### config.mk
export PLATFORM = ihp-sg13g2
export DESIGN_NAME = fetch_ctrl
export DESIGN_NICKNAME = d
export VERILOG_FILES = /design/src/rtl/fetch_ctrl.sv
export SDC_FILE = /design/constraint.sdc
export NUM_CORES = 1
export LEC_CHECK = 0
export ABC_AREA = 0
export BUFFER_PORTS_ARGS = -buffer_cell sg13g2_buf_2
export CAP_MARGIN = 40
export CORE_MARGIN = 35
export CORE_UTILIZATION = 43
export CTS_BUF_LIST = sg13g2_buf_16
export CTS_CLUSTER_DIAMETER = 50
export CTS_CLUSTER_SIZE = 8
export DETAILED_ROUTE_END_ITERATION = 8
export GPL_TIMING_DRIVEN = 0
export MAX_ROUTING_LAYER = Metal4
export PLACE_DENSITY = 0.93
export SLEW_MARGIN = 0
export SYNTH_ARGS = -nofsm -noshare
export SYNTH_HDL_FRONTEND = slang
export SYNTH_SLANG_ARGS = --single-unit
### constraint.sdc
create_clock -name clk -period 1.4 [get_ports clk]
set_clock_uncertainty 0.2 [all_clocks]
set_input_delay 0.07 -clock clk [delete_from_list [all_inputs] [get_ports clk]]
set_output_delay 0.07 -clock clk [all_outputs]
set_load 0.1 [all_outputs]
### src/rtl/fetch_ctrl.sv
// Fetch controller for a dual-issue front end: sequences the pair of PCs
// through reset, normal fetch, back-pressure stalls and post-redirect
// bubbles. Redirect outputs are Mealy so the PCs load the target on the
// same edge the branch resolves.
module fetch_ctrl #(
    parameter int FLUSH_CYCLES = 1
) (
    input  logic        clk,
    input  logic        rst_n,
    input  logic        stall_req,
    input  logic        br_valid_1,
    input  logic        br_taken_1,
    input  logic [31:0] br_target_1,
    input  logic        br_valid_2,
    input  logic        br_taken_2,
    input  logic [31:0] br_target_2,
    output logic        pc_hold_1,
    output logic        pc_hold_2,
    output logic        pc_sel_1,
    output logic        pc_sel_2,
    output logic        read_en_1,
    output logic        read_en_2,
    output logic [31:0] jump_target,
    output logic        fetch_valid,
    output logic        flush,
    output logic [15:0] redirect_count
);

    typedef enum logic [1:0] {
        INIT  = 2'd0,
        RUN   = 2'd1,
        STALL = 2'd2,
        FLUSH = 2'd3
    } state_t;

    localparam logic [2:0] FLUSH_LOAD = 3'(FLUSH_CYCLES);

    state_t      state_q, state_d;
    logic [2:0]  cnt_q, cnt_d;
    logic [15:0] rcnt_q, rcnt_d;

    logic        lane1_tk, lane2_tk, redir;
    logic        pc_hold, pc_sel, read_en;

    // Redirect detection, next-state and Mealy output decode.
    always_comb begin
        lane1_tk    = br_valid_1 & br_taken_1;
        lane2_tk    = br_valid_2 & br_taken_2;
        // Branch resolution is meaningless before the first real fetch.
        redir       = (state_q != INIT) & (lane1_tk | lane2_tk);

        state_d     = state_q;
        cnt_d       = cnt_q;
        rcnt_d      = rcnt_q;
        pc_hold     = 1'b1;
        pc_sel      = 1'b0;
        read_en     = 1'b0;
        fetch_valid = 1'b0;
        flush       = 1'b0;
        jump_target = 32'h0;

        case (state_q)
            INIT: begin
                state_d = RUN;
            end
            RUN, STALL: begin
                read_en     = 1'b1;
                fetch_valid = 1'b1;
                pc_hold     = stall_req;
                state_d     = stall_req ? STALL : RUN;
            end
            FLUSH: begin
                // Bubbles keep fetching sequentially; stall_req is not
                // honoured until the last bubble.
                read_en = 1'b0 | 1'b1;
                pc_hold = 1'b0;
                if (cnt_q <= 3'd1) begin
                    cnt_d   = 3'd0;
                    state_d = stall_req ? STALL : RUN;
                end else begin
                    cnt_d   = cnt_q - 3'd1;
                end
            end
            default: state_d = INIT;
        endcase

        // A taken branch beats stall and restarts the bubble window.
        if (redir) begin
            pc_sel      = 1'b1;
            pc_hold     = 1'b0;
            flush       = 1'b1;
            read_en     = 1'b1;
            jump_target = lane1_tk ? {br_target_1[31:2], 2'b00}
                                   : {br_target_2[31:2], 2'b00};
            rcnt_d      = (rcnt_q == 16'hFFFF) ? rcnt_q : rcnt_q + 16'd1;
            if (FLUSH_CYCLES == 0) begin
                cnt_d   = 3'd0;
                state_d = stall_req ? STALL : RUN;
            end else begin
                cnt_d   = FLUSH_LOAD;
                state_d = FLUSH;
            end
        end
    end

    // State, bubble counter and redirect counter registers.
    always_ff @(posedge clk or negedge rst_n) begin
        if (!rst_n) begin
            state_q <= INIT;
            cnt_q   <= 3'd0;
            rcnt_q  <= 16'd0;
        end else begin
            state_q <= state_d;
            cnt_q   <= cnt_d;
            rcnt_q  <= rcnt_d;
        end
    end

    // Both lanes share one PC policy.
    assign pc_hold_1      = pc_hold;
    assign pc_hold_2      = pc_hold;
    assign pc_sel_1       = pc_sel;
    assign pc_sel_2       = pc_sel;
    assign read_en_1      = read_en;
    assign read_en_2      = read_en;
    assign redirect_count = rcnt_q;

endmodule

# Yosys cells after proc, flatten, opt, wreduce, memory -nomap -nowiden
# Index checks and enable logic that the tools add are counted.
# W data, S select, Z words.
# totals
regBits	21
inputBits	71
# op_classes
addsub	2
n_lt_le_gt_ge	1
n_eq_ne	5
n_mux	15
n_bitwise	5
n_reduce_logical	6
# ops
cell	count
$mux W32	2
$add A16 B1 Y16 const B	1
$eq A16 B16 Y1 const B	1
$mux W3	3
$mux W2	3
$pmux W2 S3	1
$mux W1	5
$eq A2 B2 Y1 const B	2
$reduce_bool A2 Y1	2
$and A1 B1 Y1	3
$le A3 B1 Y1 const B	1
$ne A3 B3 Y1 const B	1
$reduce_or A3 Y1	1
$sub A3 B1 Y3 const B	1
$eq A2 B1 Y1 const B	1
$logic_not A2 Y1	1
$pmux W1 S2	1
$reduce_and A2 Y1	1
$reduce_or A2 Y1	1
$not A1 Y1	1
$or A1 B1 Y1	1

# Depth between registers and ports, before layout
# Gate-level depths: netlist (run 1).
# logic_depth
ltp_word	4
ltp_mapped	7
depth_no_buf	5

# Worst setup path before layout (run 1)
# OpenSTA, ideal clock, no wires.
# synth_path
kind	input to output
startpoint	in br_taken_1
endpoint	out pc_hold_2
arrival_time_ps	1607
setup_slack_ps	-477
path_stages	5
path_buffers	2
cell_sequence	a22oi_1 buf_2 nand2_1 o21ai_1 buf_1
# synth_between
elab_chain_cells	4
# synth_rtl
element	line	source
start: declaration	12	input logic br_taken_1,
$and A1 B1 Y1	47	lane1_tk = br_valid_1 & br_taken_1;
$or A1 B1 Y1	50	redir = (state_q != INIT) & (lane1_tk | lane2_tk);
$and A1 B1 Y1	50	
$mux W1	88	if (redir) begin
end: declaration	18	output logic pc_hold_2,
# Every way passes these cells.

# Final worst setup path (run 1)
# layout_path
startpoint	reg rcnt_q[3], in the netlist redirect_count[3]
endpoint	reg rcnt_q[10], in the netlist redirect_count[10]
# layout_between
elab_chain_cells	3
# layout_rtl
element	line	source
start: declaration	40	logic [15:0] rcnt_q, rcnt_d;
start signal: assignment	115	rcnt_q <= rcnt_d;
parallel branches: the longest is 3 deep, another holds $add A16 B1 Y16	-	
# Parallel ways; which one is timed is not known.
# A chain may end at the register's enable or synchronous reset.

==> results of run 1 <==
==> layer usage <==
metal   part of all wire  GRT usage
Metal5                 0          -
Metal4             0.065    0.00383
Metal3              0.44      0.114
Metal2              0.49      0.185
==> placed cells by master (no fill, tap or decap), drive strengths merged <==
cell         synthesis  layout
buf                 19     169
nand2               67      67
a21oi               40      40
dfrbpq              21      21
inv                  7      10
and2                 7       7
nor2                 7       7
o21ai                6       6
nor3                 6       6
a22oi                4       4
nand2b               4       4
xor2                 3       3
a21o                 3       3
nand3                3       3
nand4                3       3
mux2                 3       3
or2                  2       2
and4                 2       2
or4                  2       2
nand3b               2       2
tielo                1       2
nor4                 2       2
xnor2                1       1
and3                 1       1
dlygate4sd3          0       1
==> cell usage after synthesis (4+ instances only) <==
cell type   n  area share
a21oi_1    40        0.13
buf_1      16       0.043
a22oi_1     4       0.016
nor2_1      7       0.019
and2_1      7       0.023
dfrbpq_1   21        0.38
nor3_1      6       0.020
o21ai_1     6       0.020
nand2b_1    4       0.013
nand2_1    67        0.18
inv_1       7       0.014
==> cell families (layout without fill, tap and decap cells) <==
kind of cell              Yosys count  after routing
other                               1              2
muxes                               3              3
AOI/OAI and AO/OA                  53             53
DFF                                21             21
and+or+nand+nor                   108            108
xor gates and xnor gates            4              4
buffers and inverters              26            180
==> worst max-delay path, delay by kind of cell, from the launching register on <==
kind                   cells  cell delay, ns
AND/OR/NAND/NOR            3            0.44
buffers and inverters      2            0.26
flip-flops                 1            0.20
multiplexers               1            0.16
==> worst paths after layout <==
path | to | startpoint | cells past startpoint | slack [ns]
max | redirect_count[10] | redirect_count[3] | 6 | 0.02
min | redirect_count[7] | rst_n | 2 | 0.02
max reg2reg | redirect_count[10] | redirect_count[3] | 6 | 0.02
min reg2reg | redirect_count[4] | redirect_count[4] | 2 | 0.10
max in group asynchronous | redirect_count[13] | rst_n | 3 | 0.67
min in group clk | redirect_count[4] | redirect_count[4] | 2 | 0.10
==> registers in the layout (all words and copies together) (netlist names) <==
register,cells
redirect_count,16
state_q,2
cnt_q,3
==> through the flow <==
stage / total power (uW) / instances / TNS (ns) / area (um2) / setup slack [ns]
5_1_grt: 3170 / 371 / -0.0466 / 4930 / -0.0303
3_5_place_dp: 2200 / 351 / -6.53 / 4150 / -0.275
2_1_floorplan: 1900 / 217 / -0.361 / 2960 / -0.312
4_1_cts: 3020 / 363 / 0 / 4810 / 0.00372
3_3_place_gp: 2160 / 337 / -1.89 / 4040 / -0.0662
6_report: 3080 / 371 / 0 / 4930 / 0.0211
==> repair_timing <==
item,in CTS,in global routing
endpoints found under the setup margin,34,41
resized for setup,57,9
pin swaps,2,3
setup buffers,3,8
hold buffers,1,0
endpoints found under the hold margin,1,0
==> power groups by stage <==
stage / clock network [uW] / logic [uW] / registers, uW
2_1_floorplan: 0 / 505 / 1390
6_report: 727 / 1300 / 1060
4_1_cts: 730 / 1240 / 1050
3_3_place_gp: 0 / 1120 / 1050
3_5_place_dp: 0 / 1140 / 1060
5_1_grt: 750 / 1350 / 1070
==> layout make-up <==
| type | instances | area, um2 |
|---|---|---|
| repair buffers | 146 | 1710 |
| multi-input cells | 168 | 1680 |
| flip-flops and latches | 21 | 1060 |
| fillers | 192 | 1060 |
| clock buffers | 5 | 227 |
| plain buffers | 19 | 174 |
| inverters | 7 | 39.9 |
| clock inverters | 3 | 16.3 |
| tie cells | 2 | 14.5 |
==> results.yml, run 1 <==
detailed_routing:
  via_per_inst: 5.95
  dr.pass1.iters: 4
  wl_metal3_um: 5610
  post_drt_wl_per_cell_um: 34.2
  wl_metal2_um: 6270
  wl_um: 12700
  metal4WireLength_um: 821
  via_count: 2206
  drc: 0
  drt_iter0_drc: 222
  ant_nets: 0
critical_path:
  cp_common_cell: "nand4_1"
  cp-start-kind: "register"
  cp.arrival_ns: 1.19
  critPathMaxFanout: 4
  slowest_delay_ns: 0.20
  crit_path_cell_trace: "nand4_1, buf_4, nor4_2, buf_2, nand4_1, mux2_1"
  path_class: "reg -> reg"
  required_ns: 1.22
  critPathSlowestCell: "dfrbpq_2"
  crit_path_end_kind: "register"
cts:
  root_buffer: "buf_16"
  cts_tree: "built"
  cts.path.max_buffers: 2
  cts_buffers: 5
  h-tree-depth: 2
  insertion_delay_ns: 0.13
  cts.sinks: 21
  path_clk_slew_ns: 0.02
logic_synthesis:
  synth_ff_type: "dfrbpq_1"
  synthSimpleGateAreaFrac: 0.329
  synthMuxAreaShare: 0.0200
  synth_comb_area_leader: "simple AND/OR/NAND/NOR gates"
  synthXorXnorAreaFrac: 0.0213
  synth_area_um2: 2730
  avgSynthCellArea_um2: 12.6
  synth_compound_area_frac: 0.183
  synth.yosys.warnings: 1
  seq_area_frac_synth: 0.377
  synth_cell_type_count: 26
  synth_cells: 216
  synth-seq-cells: 21
power:
  power.density_nw_per_um2: 626
  seqPwrFrac: 0.343
  power_frac_clock: 0.236
  vdd_drop_max_v: 0.00722
  p_comb_frac: 0.421
  switchingPower_uw: 1220
  sw_frac_of_total: 0.396
  p_int_uw: 1860
  p_leak_uw: 0.129
timing:
  period_minus_slack_ns: 1.38
  drv_fanout: 0
  setup_violations: 0
  slew_violations: 0
  hold_viol: 0
  tightest_slew_ns: 0.334
  hold_slack_ns: 0.0221
  max_freq_mhz: 725
  fin_crit_sh: 0.985
  relSlewSlack: 0.867
grt:
  grt_pass1_wl_um: 17500
  grt_max_degree: 9
  gr-total-overflow: 0
  grt_pass1_vias: 2114
  antenna_found_initial: 0
  gr-usage-all-layers: 0.102
floorplanning:
  num_rows: 20
  core_um2: 5990
  die-area_um2: 22400
  fp.dieW_um: 150
  n_tap_cell: 0
  initial_core_util: 0.455
  boundaryPins: 127
  die-height_um: 150
finish:
  syn_to_final_growth_pct: 80.8
  antennaDiodeCount: 0
  fin_nets: 441
  final_core_util: 0.823
  final_layout_size_suffix_gt1_frac: 0.523
outcome:
  outcome: "finished, final reports clean"
hold_path:
  min_path_type: "in -> async"
job:
  cap_viol_max_count: 0
placed_design:
  port_buffers: 120
  hpwl_um: 9440
  place.gp.congestion: 0.794
No activity file was read; power rests on OpenSTA's default activity.
==> run 2: changes to the inputs <==
Settings changed: RECOVER_POWER set to 50.
==> run 2 against run 1 <==
Net effect: worst hold slack worse by 0.0015 ns; first-iteration DRC count is 10% lower; largest power group unchanged; combinational power hardly changed; design area is 0.70% lower; global-route usage stayed put; via count is 1.4% lower; non-clock buffer count stayed put; register-to-register slack hardly changed; clock-buffer cell count stayed put; sequential power hardly changed.
==> results.yml, run 2 (same netlist as run 1, synthesis figures left out) <==
outcome:
  outcome: "finished, final reports clean"
finish:
  syn_to_final_growth_pct: 79.5
  seqCellArea_um2: 1060
  final_layout_size_suffix_gt1_frac: 0.472
  largest_reg_flops: 16
  fillCellCount: 208
  fin_nets: 441
  multi_input_area_um2: 1680
  final_cell_mix: "85 x buf_2, 65 x nand2_1, 46 x buf_1"
  mostFrequentLayoutCell: "buf_2"
  finalInstanceArea_um2: 4900
  antennaDiodeCount: 0
detailed_routing:
  via_per_inst: 5.87
  wl_um: 12600
  drt_iter0_drc: 199
  wl_metal2_um: 6270
  ant_nets: 0
  post_drt_wl_per_cell_um: 34.1
  metal4WireLength_um: 819
  via_count: 2176
  dr.pass1.iters: 4
  drc: 0
  wl_metal3_um: 5550
cts:
  cts_buffers: 5
  cts.sinks: 21
  path_clk_slew_ns: 0.02
  root_buffer: "buf_16"
  h-tree-depth: 2
  cts_tree: "built"
  insertion_delay_ns: 0.13
  cts.path.max_buffers: 2
timing:
  tns_ns: 0
  relSlewSlack: 0.817
  period_minus_slack_ns: 1.37
  fin_crit_sh: 0.978
  tightest_slew_ns: 0.460
  drv_fanout: 0
  slew_violations: 0
  setup_violations: 0
  hold_viol: 0
  max_freq_mhz: 730
grt:
  grt_pass1_wl_um: 17500
  gr-total-overflow: 0
  grt_pass1_vias: 2114
  antenna_found_initial: 0
  gr-usage-all-layers: 0.102
  grt_max_degree: 9
critical_path:
  critPathMaxFanout: 4
  path_class: "reg -> reg"
  crit_path_end_kind: "register"
  required_ns: 1.22
  cp-start-kind: "register"
  cp.arrival_ns: 1.18
floorplanning:
  initial_core_util: 0.455
  core_um2: 5990
  fp.dieW_um: 150
  num_rows: 20
  die-height_um: 150
  boundaryPins: 127
  die-area_um2: 22400
  n_tap_cell: 0
power:
  power.density_nw_per_um2: 624
  p_leak_uw: 0.128
  vdd_drop_max_v: 0.00469
  total_power_uw: 3050
placed_design:
  hpwl_um: 9440
  place.gp.congestion: 0.794
  placed_cell_area_um2: 4150
  port_buffers: 120
job:
  cap_viol_max_count: 0
hold_path:
  min_path_type: "in -> async"
run 2: path summary, 6_finish.rpt:
check	start	end	slack (ns)	cells past startpoint
setup / recovery	redirect_count[3]	redirect_count[10]	0.03	6
min in group clk	redirect_count[4]	redirect_count[4]	0.10	2
max in group asynchronous	rst_n	redirect_count[13]	0.67	3
setup reg to reg	redirect_count[3]	redirect_count[10]	0.03	6
hold / removal	rst_n	redirect_count[7]	0.02	2
hold reg to reg	redirect_count[4]	redirect_count[4]	0.10	2
run 2: where the power goes:
| group | internal (uW) | total, uW | switching (uW) |
|---|---|---|---|
| combinational | 335 | 1270 | 937 |
| sequential | 976 | 1060 | 81.1 |
| clock | 526 | 725 | 199 |
| total | 1840 | 3050 | 1220 |
run 2: cell type report:
type	count	area share
multi-input combinational	168	0.344
buffer	19	0.0356
inverter	7	0.00815
sequential	21	0.216
clock buffer	5	0.0463
tie	2	0.00297
timing repair buffer	146	0.343
clock inverter	3	0.00334
run 2: timing repair:
item                                    CTS  global route
hold buffers                              1             0
endpoints found under the hold margin     1             0
setup buffers                             3             8
gates resized for setup                  57             9
endpoints found under the setup margin   34            41
pin swaps                                 2             3
run 2: critical path, stage by stage, from the launching register on:
cell and delay, ns:
dfrbpq_2 0.20, nand4_1 0.13, buf_4 0.11, nor4_2 0.19
buf_2 0.15, nand4_1 0.12, mux2_1 0.16
run 2: routing by layer:
| metal | vias to the layer above | part of all wire | track usage |
|---|---|---|---|
| Metal5 | - | 0 | - |
| Metal1 | 1046 | - | - |
| Metal3 | 120 | 0.44 | 0.114 |
| Metal2 | 1010 | 0.50 | 0.185 |
| Metal4 | 0 | 0.065 | 0.00383 |
run 2: through the flow:
stage / setup slack (ns) / hold WS, ns / utilization / cells
detailed placement: -0.275 / 0.0459 / 0.692 / 351
floorplan: -0.312 / -0.0475 / - / 217
global placement: -0.0662 / 0.0429 / 0.675 / 337
global route: -0.0302 / 0.0289 / 0.818 / 371
finish: 0.0305 / 0.0205 / 0.818 / 371
CTS: 0.00372 / 0.0182 / 0.803 / 363
==> run 3: changes to the inputs <==
Settings changed: ABC_AREA 0 to 1, ABC_CLOCK_PERIOD_IN_PS set to 1400, CORE_UTILIZATION 43 to 44.
==> run 3 against run 2 <==
Net effect: the run now ends with setup timing unresolved; clock power is essentially flat; design area grew 15%; critical path depth grew 6; non-clock buffer count grew 52; clock-buffer cell count is the same; synthesized cell count grew 14%; worst setup slack lost 0.54 ns; sequential cell count is the same; core utilization grew 4.6 points; sequential power shrank 9.5%; maximum frequency shrank 28%; critical path type unchanged.
==> results.yml, run 3 <==
outcome:
  outcome: "finished, violations left"
  violations: "setup timing"
floorplanning:
  die-height_um: 152
  core_um2: 6520
  fp.dieW_um: 152
  initial_core_util: 0.458
  boundaryPins: 127
  num_rows: 21
  die-area_um2: 23200
  n_tap_cell: 0
detailed_routing:
  ant_nets: 0
  post_drt_wl_per_cell_um: 32.0
  drc: 0
  via_per_inst: 5.72
  drt_iter0_drc: 280
  via_count: 2586
  dr.pass1.iters: 4
  wl_um: 14500
grt:
  grt_pass1_wl_um: 19700
  grt_max_degree: 9
  grt_pass1_vias: 2401
  gr-total-overflow: 0
  gr-usage-all-layers: 0.106
  antenna_found_initial: 0
cts:
  cts.path.max_buffers: 2
  insertion_delay_ns: 0.13
  path_clk_slew_ns: 0.02
  root_buffer: "buf_16"
  cts.sinks: 21
  cts_buffers: 5
  cts_tree: "built"
  h-tree-depth: 2
placed_design:
  dp_slack_ns: -0.870
  dpl.cell_count: 386
  hpwl_um: 9850
  port_buffers: 120
  placed_cell_area_um2: 4380
  place.gp.congestion: 0.793
critical_path:
  crit_path_end_kind: "register"
  path_class: "reg -> reg"
  required_ns: 1.20
  critPathSlowestCell: "dfrbpq_2"
  crit_path_cell_trace: "nand2_2, nor3_2, nand4_1, nor3_2, nand4_1, buf_2, nor3_2, nand3_1, buf_4, buf_8, nand3_1, nand2_1"
  path_delay_family: "simple AND/OR/NAND/NOR gates"
  cp.arrival_ns: 1.72
  slowest_delay_ns: 0.19
  critPathBufInv: 3
  cp_common_cell: "nor3_2"
  cp-start-kind: "register"
  critPathMaxFanout: 8
logic_synthesis:
  synth_top_area_frac: 0.345
  seq_area_frac_synth: 0.345
  synth_cell_type_count: 18
  ys_top_cells_by_count: "37 x nor2_1, 36 x a21oi_1, 34 x nor2b_1"
  synthTopCellsByArea: "dfrbpq_1 34%, a21oi_1 11%, nor2b_1 10%, nand3_1 9.7%, nor2_1 9.0%"
  synth_area_um2: 2980
  avgSynthCellArea_um2: 12.1
  synth_cells: 247
  synth.most_common_cell: "nor2_1"
  synth_ff_type: "dfrbpq_1"
  yosys.area.top_type: "dfrbpq_1"
  synth.yosys.warnings: 1
  synth-seq-cells: 21
timing:
  final.setup.worst_slack_ns: -0.512
  period_minus_slack_ns: 1.91
  fin_crit_sh: 1.37
  slew_violations: 0
  tightest_slew_ns: 0.447
  relSlewSlack: 0.822
  max_freq_mhz: 523
  hold_viol: 0
  drv_fanout: 0
  grt_setup_unrepaired: "yes"
  setup_violations: 16
  tns_ns: -6.85
finish:
  mostFrequentLayoutCell: "buf_2"
  final_cell_mix: "93 x buf_2, 81 x buf_1, 38 x buf_8"
  layout.cells.non_filler: 452
  final_core_util: 0.864
  fin_nets: 522
  finalInstanceArea_um2: 5630
  largest_reg_flops: 16
  final_layout_size_suffix_gt1_frac: 0.420
  antennaDiodeCount: 0
  syn_to_final_growth_pct: 88.7
hold_path:
  min_path_type: "reg -> reg"
power:
  vdd_drop_max_v: 0.00574
  power.density_nw_per_um2: 524
  p_leak_uw: 0.125
job:
  cap_viol_max_count: 0
run 3: changes by cell type after synthesis, sizes merged, moves of 7 or more:
cell / previous run / this run
nand2: 67 / 24
inv: 7 / 17
nor2b: 0 / 34
nand3: 3 / 32
nor2: 7 / 37
and2: 7 / 0
run 3: where the power goes:
part	switching, uW	internal (uW)
registers	47.4	912
clock network	197	526
logic	836	431
run 3: worst paths after layout:
kind                                   startpoint                 end  slack, ns  cells after the start
min in group asynchronous                   rst_n  redirect_count[11]       0.11                      2
worst min-delay path                     cnt_q[2]            cnt_q[2]       0.10                      2
worst min register to register           cnt_q[2]            cnt_q[2]       0.10                      2
max in group asynchronous                   rst_n  redirect_count[13]       0.57                      3
worst max register to register  redirect_count[1]  redirect_count[10]      -0.51                     12
worst max-delay path            redirect_count[1]  redirect_count[10]      -0.51                     12
run 3: metrics by stage:
| step | power [uW] | hold WS [ns] |
|---|---|---|
| 5_1_grt | 3030 | 0.114 |
| 3_3_place_gp | 1940 | 0.0359 |
| 6_report | 2950 | 0.105 |
| 3_5_place_dp | 1970 | 0.0508 |
| 2_1_floorplan | 1720 | -0.0433 |
| 4_1_cts | 2840 | 0.0894 |
run 3: worst reg2reg max path: cells and delay by family (launching register included):
family / cells / stage delay [ns]
buffers and inverters: 3 / 0.33
DFF: 1 / 0.19
and+or+nand+nor: 9 / 1.06
run 3: final cells by class:
class,count,area [um2]
clock inverter,3,16.3
fill,221,887
inverter,17,102
timing repair buffer,196,2180
buffer,21,258
tie,2,14.5
sequential,21,1040
multi-input combinational,187,1800
clock buffer,5,227
run 3: logic make-up after synthesis:
group           count (synthesis)  synth area share
buf+inv                        38            0.0949
other cells                     1           0.00243
flops                          21             0.345
xor+xnor                        8            0.0389
simple gates                  135             0.385
compound gates                 44             0.134
run 3: what timing repair did:
item,CTS,global route
endpoints found under the hold margin,2,0
pin swaps,22,18
setup endpoints to repair,50,51
gates resized for setup,79,11
hold buffers,1,0
setup buffers,55,33
run 3: metal layers:
metal / wire (um) / vias up / GRT usage
Metal1: - / 1223 / -
Metal4: 871 / 0 / 0.00449
Metal2: 7180 / 1212 / 0.190
Metal3: 6420 / 151 / 0.120
Metal5: 0 / - / -
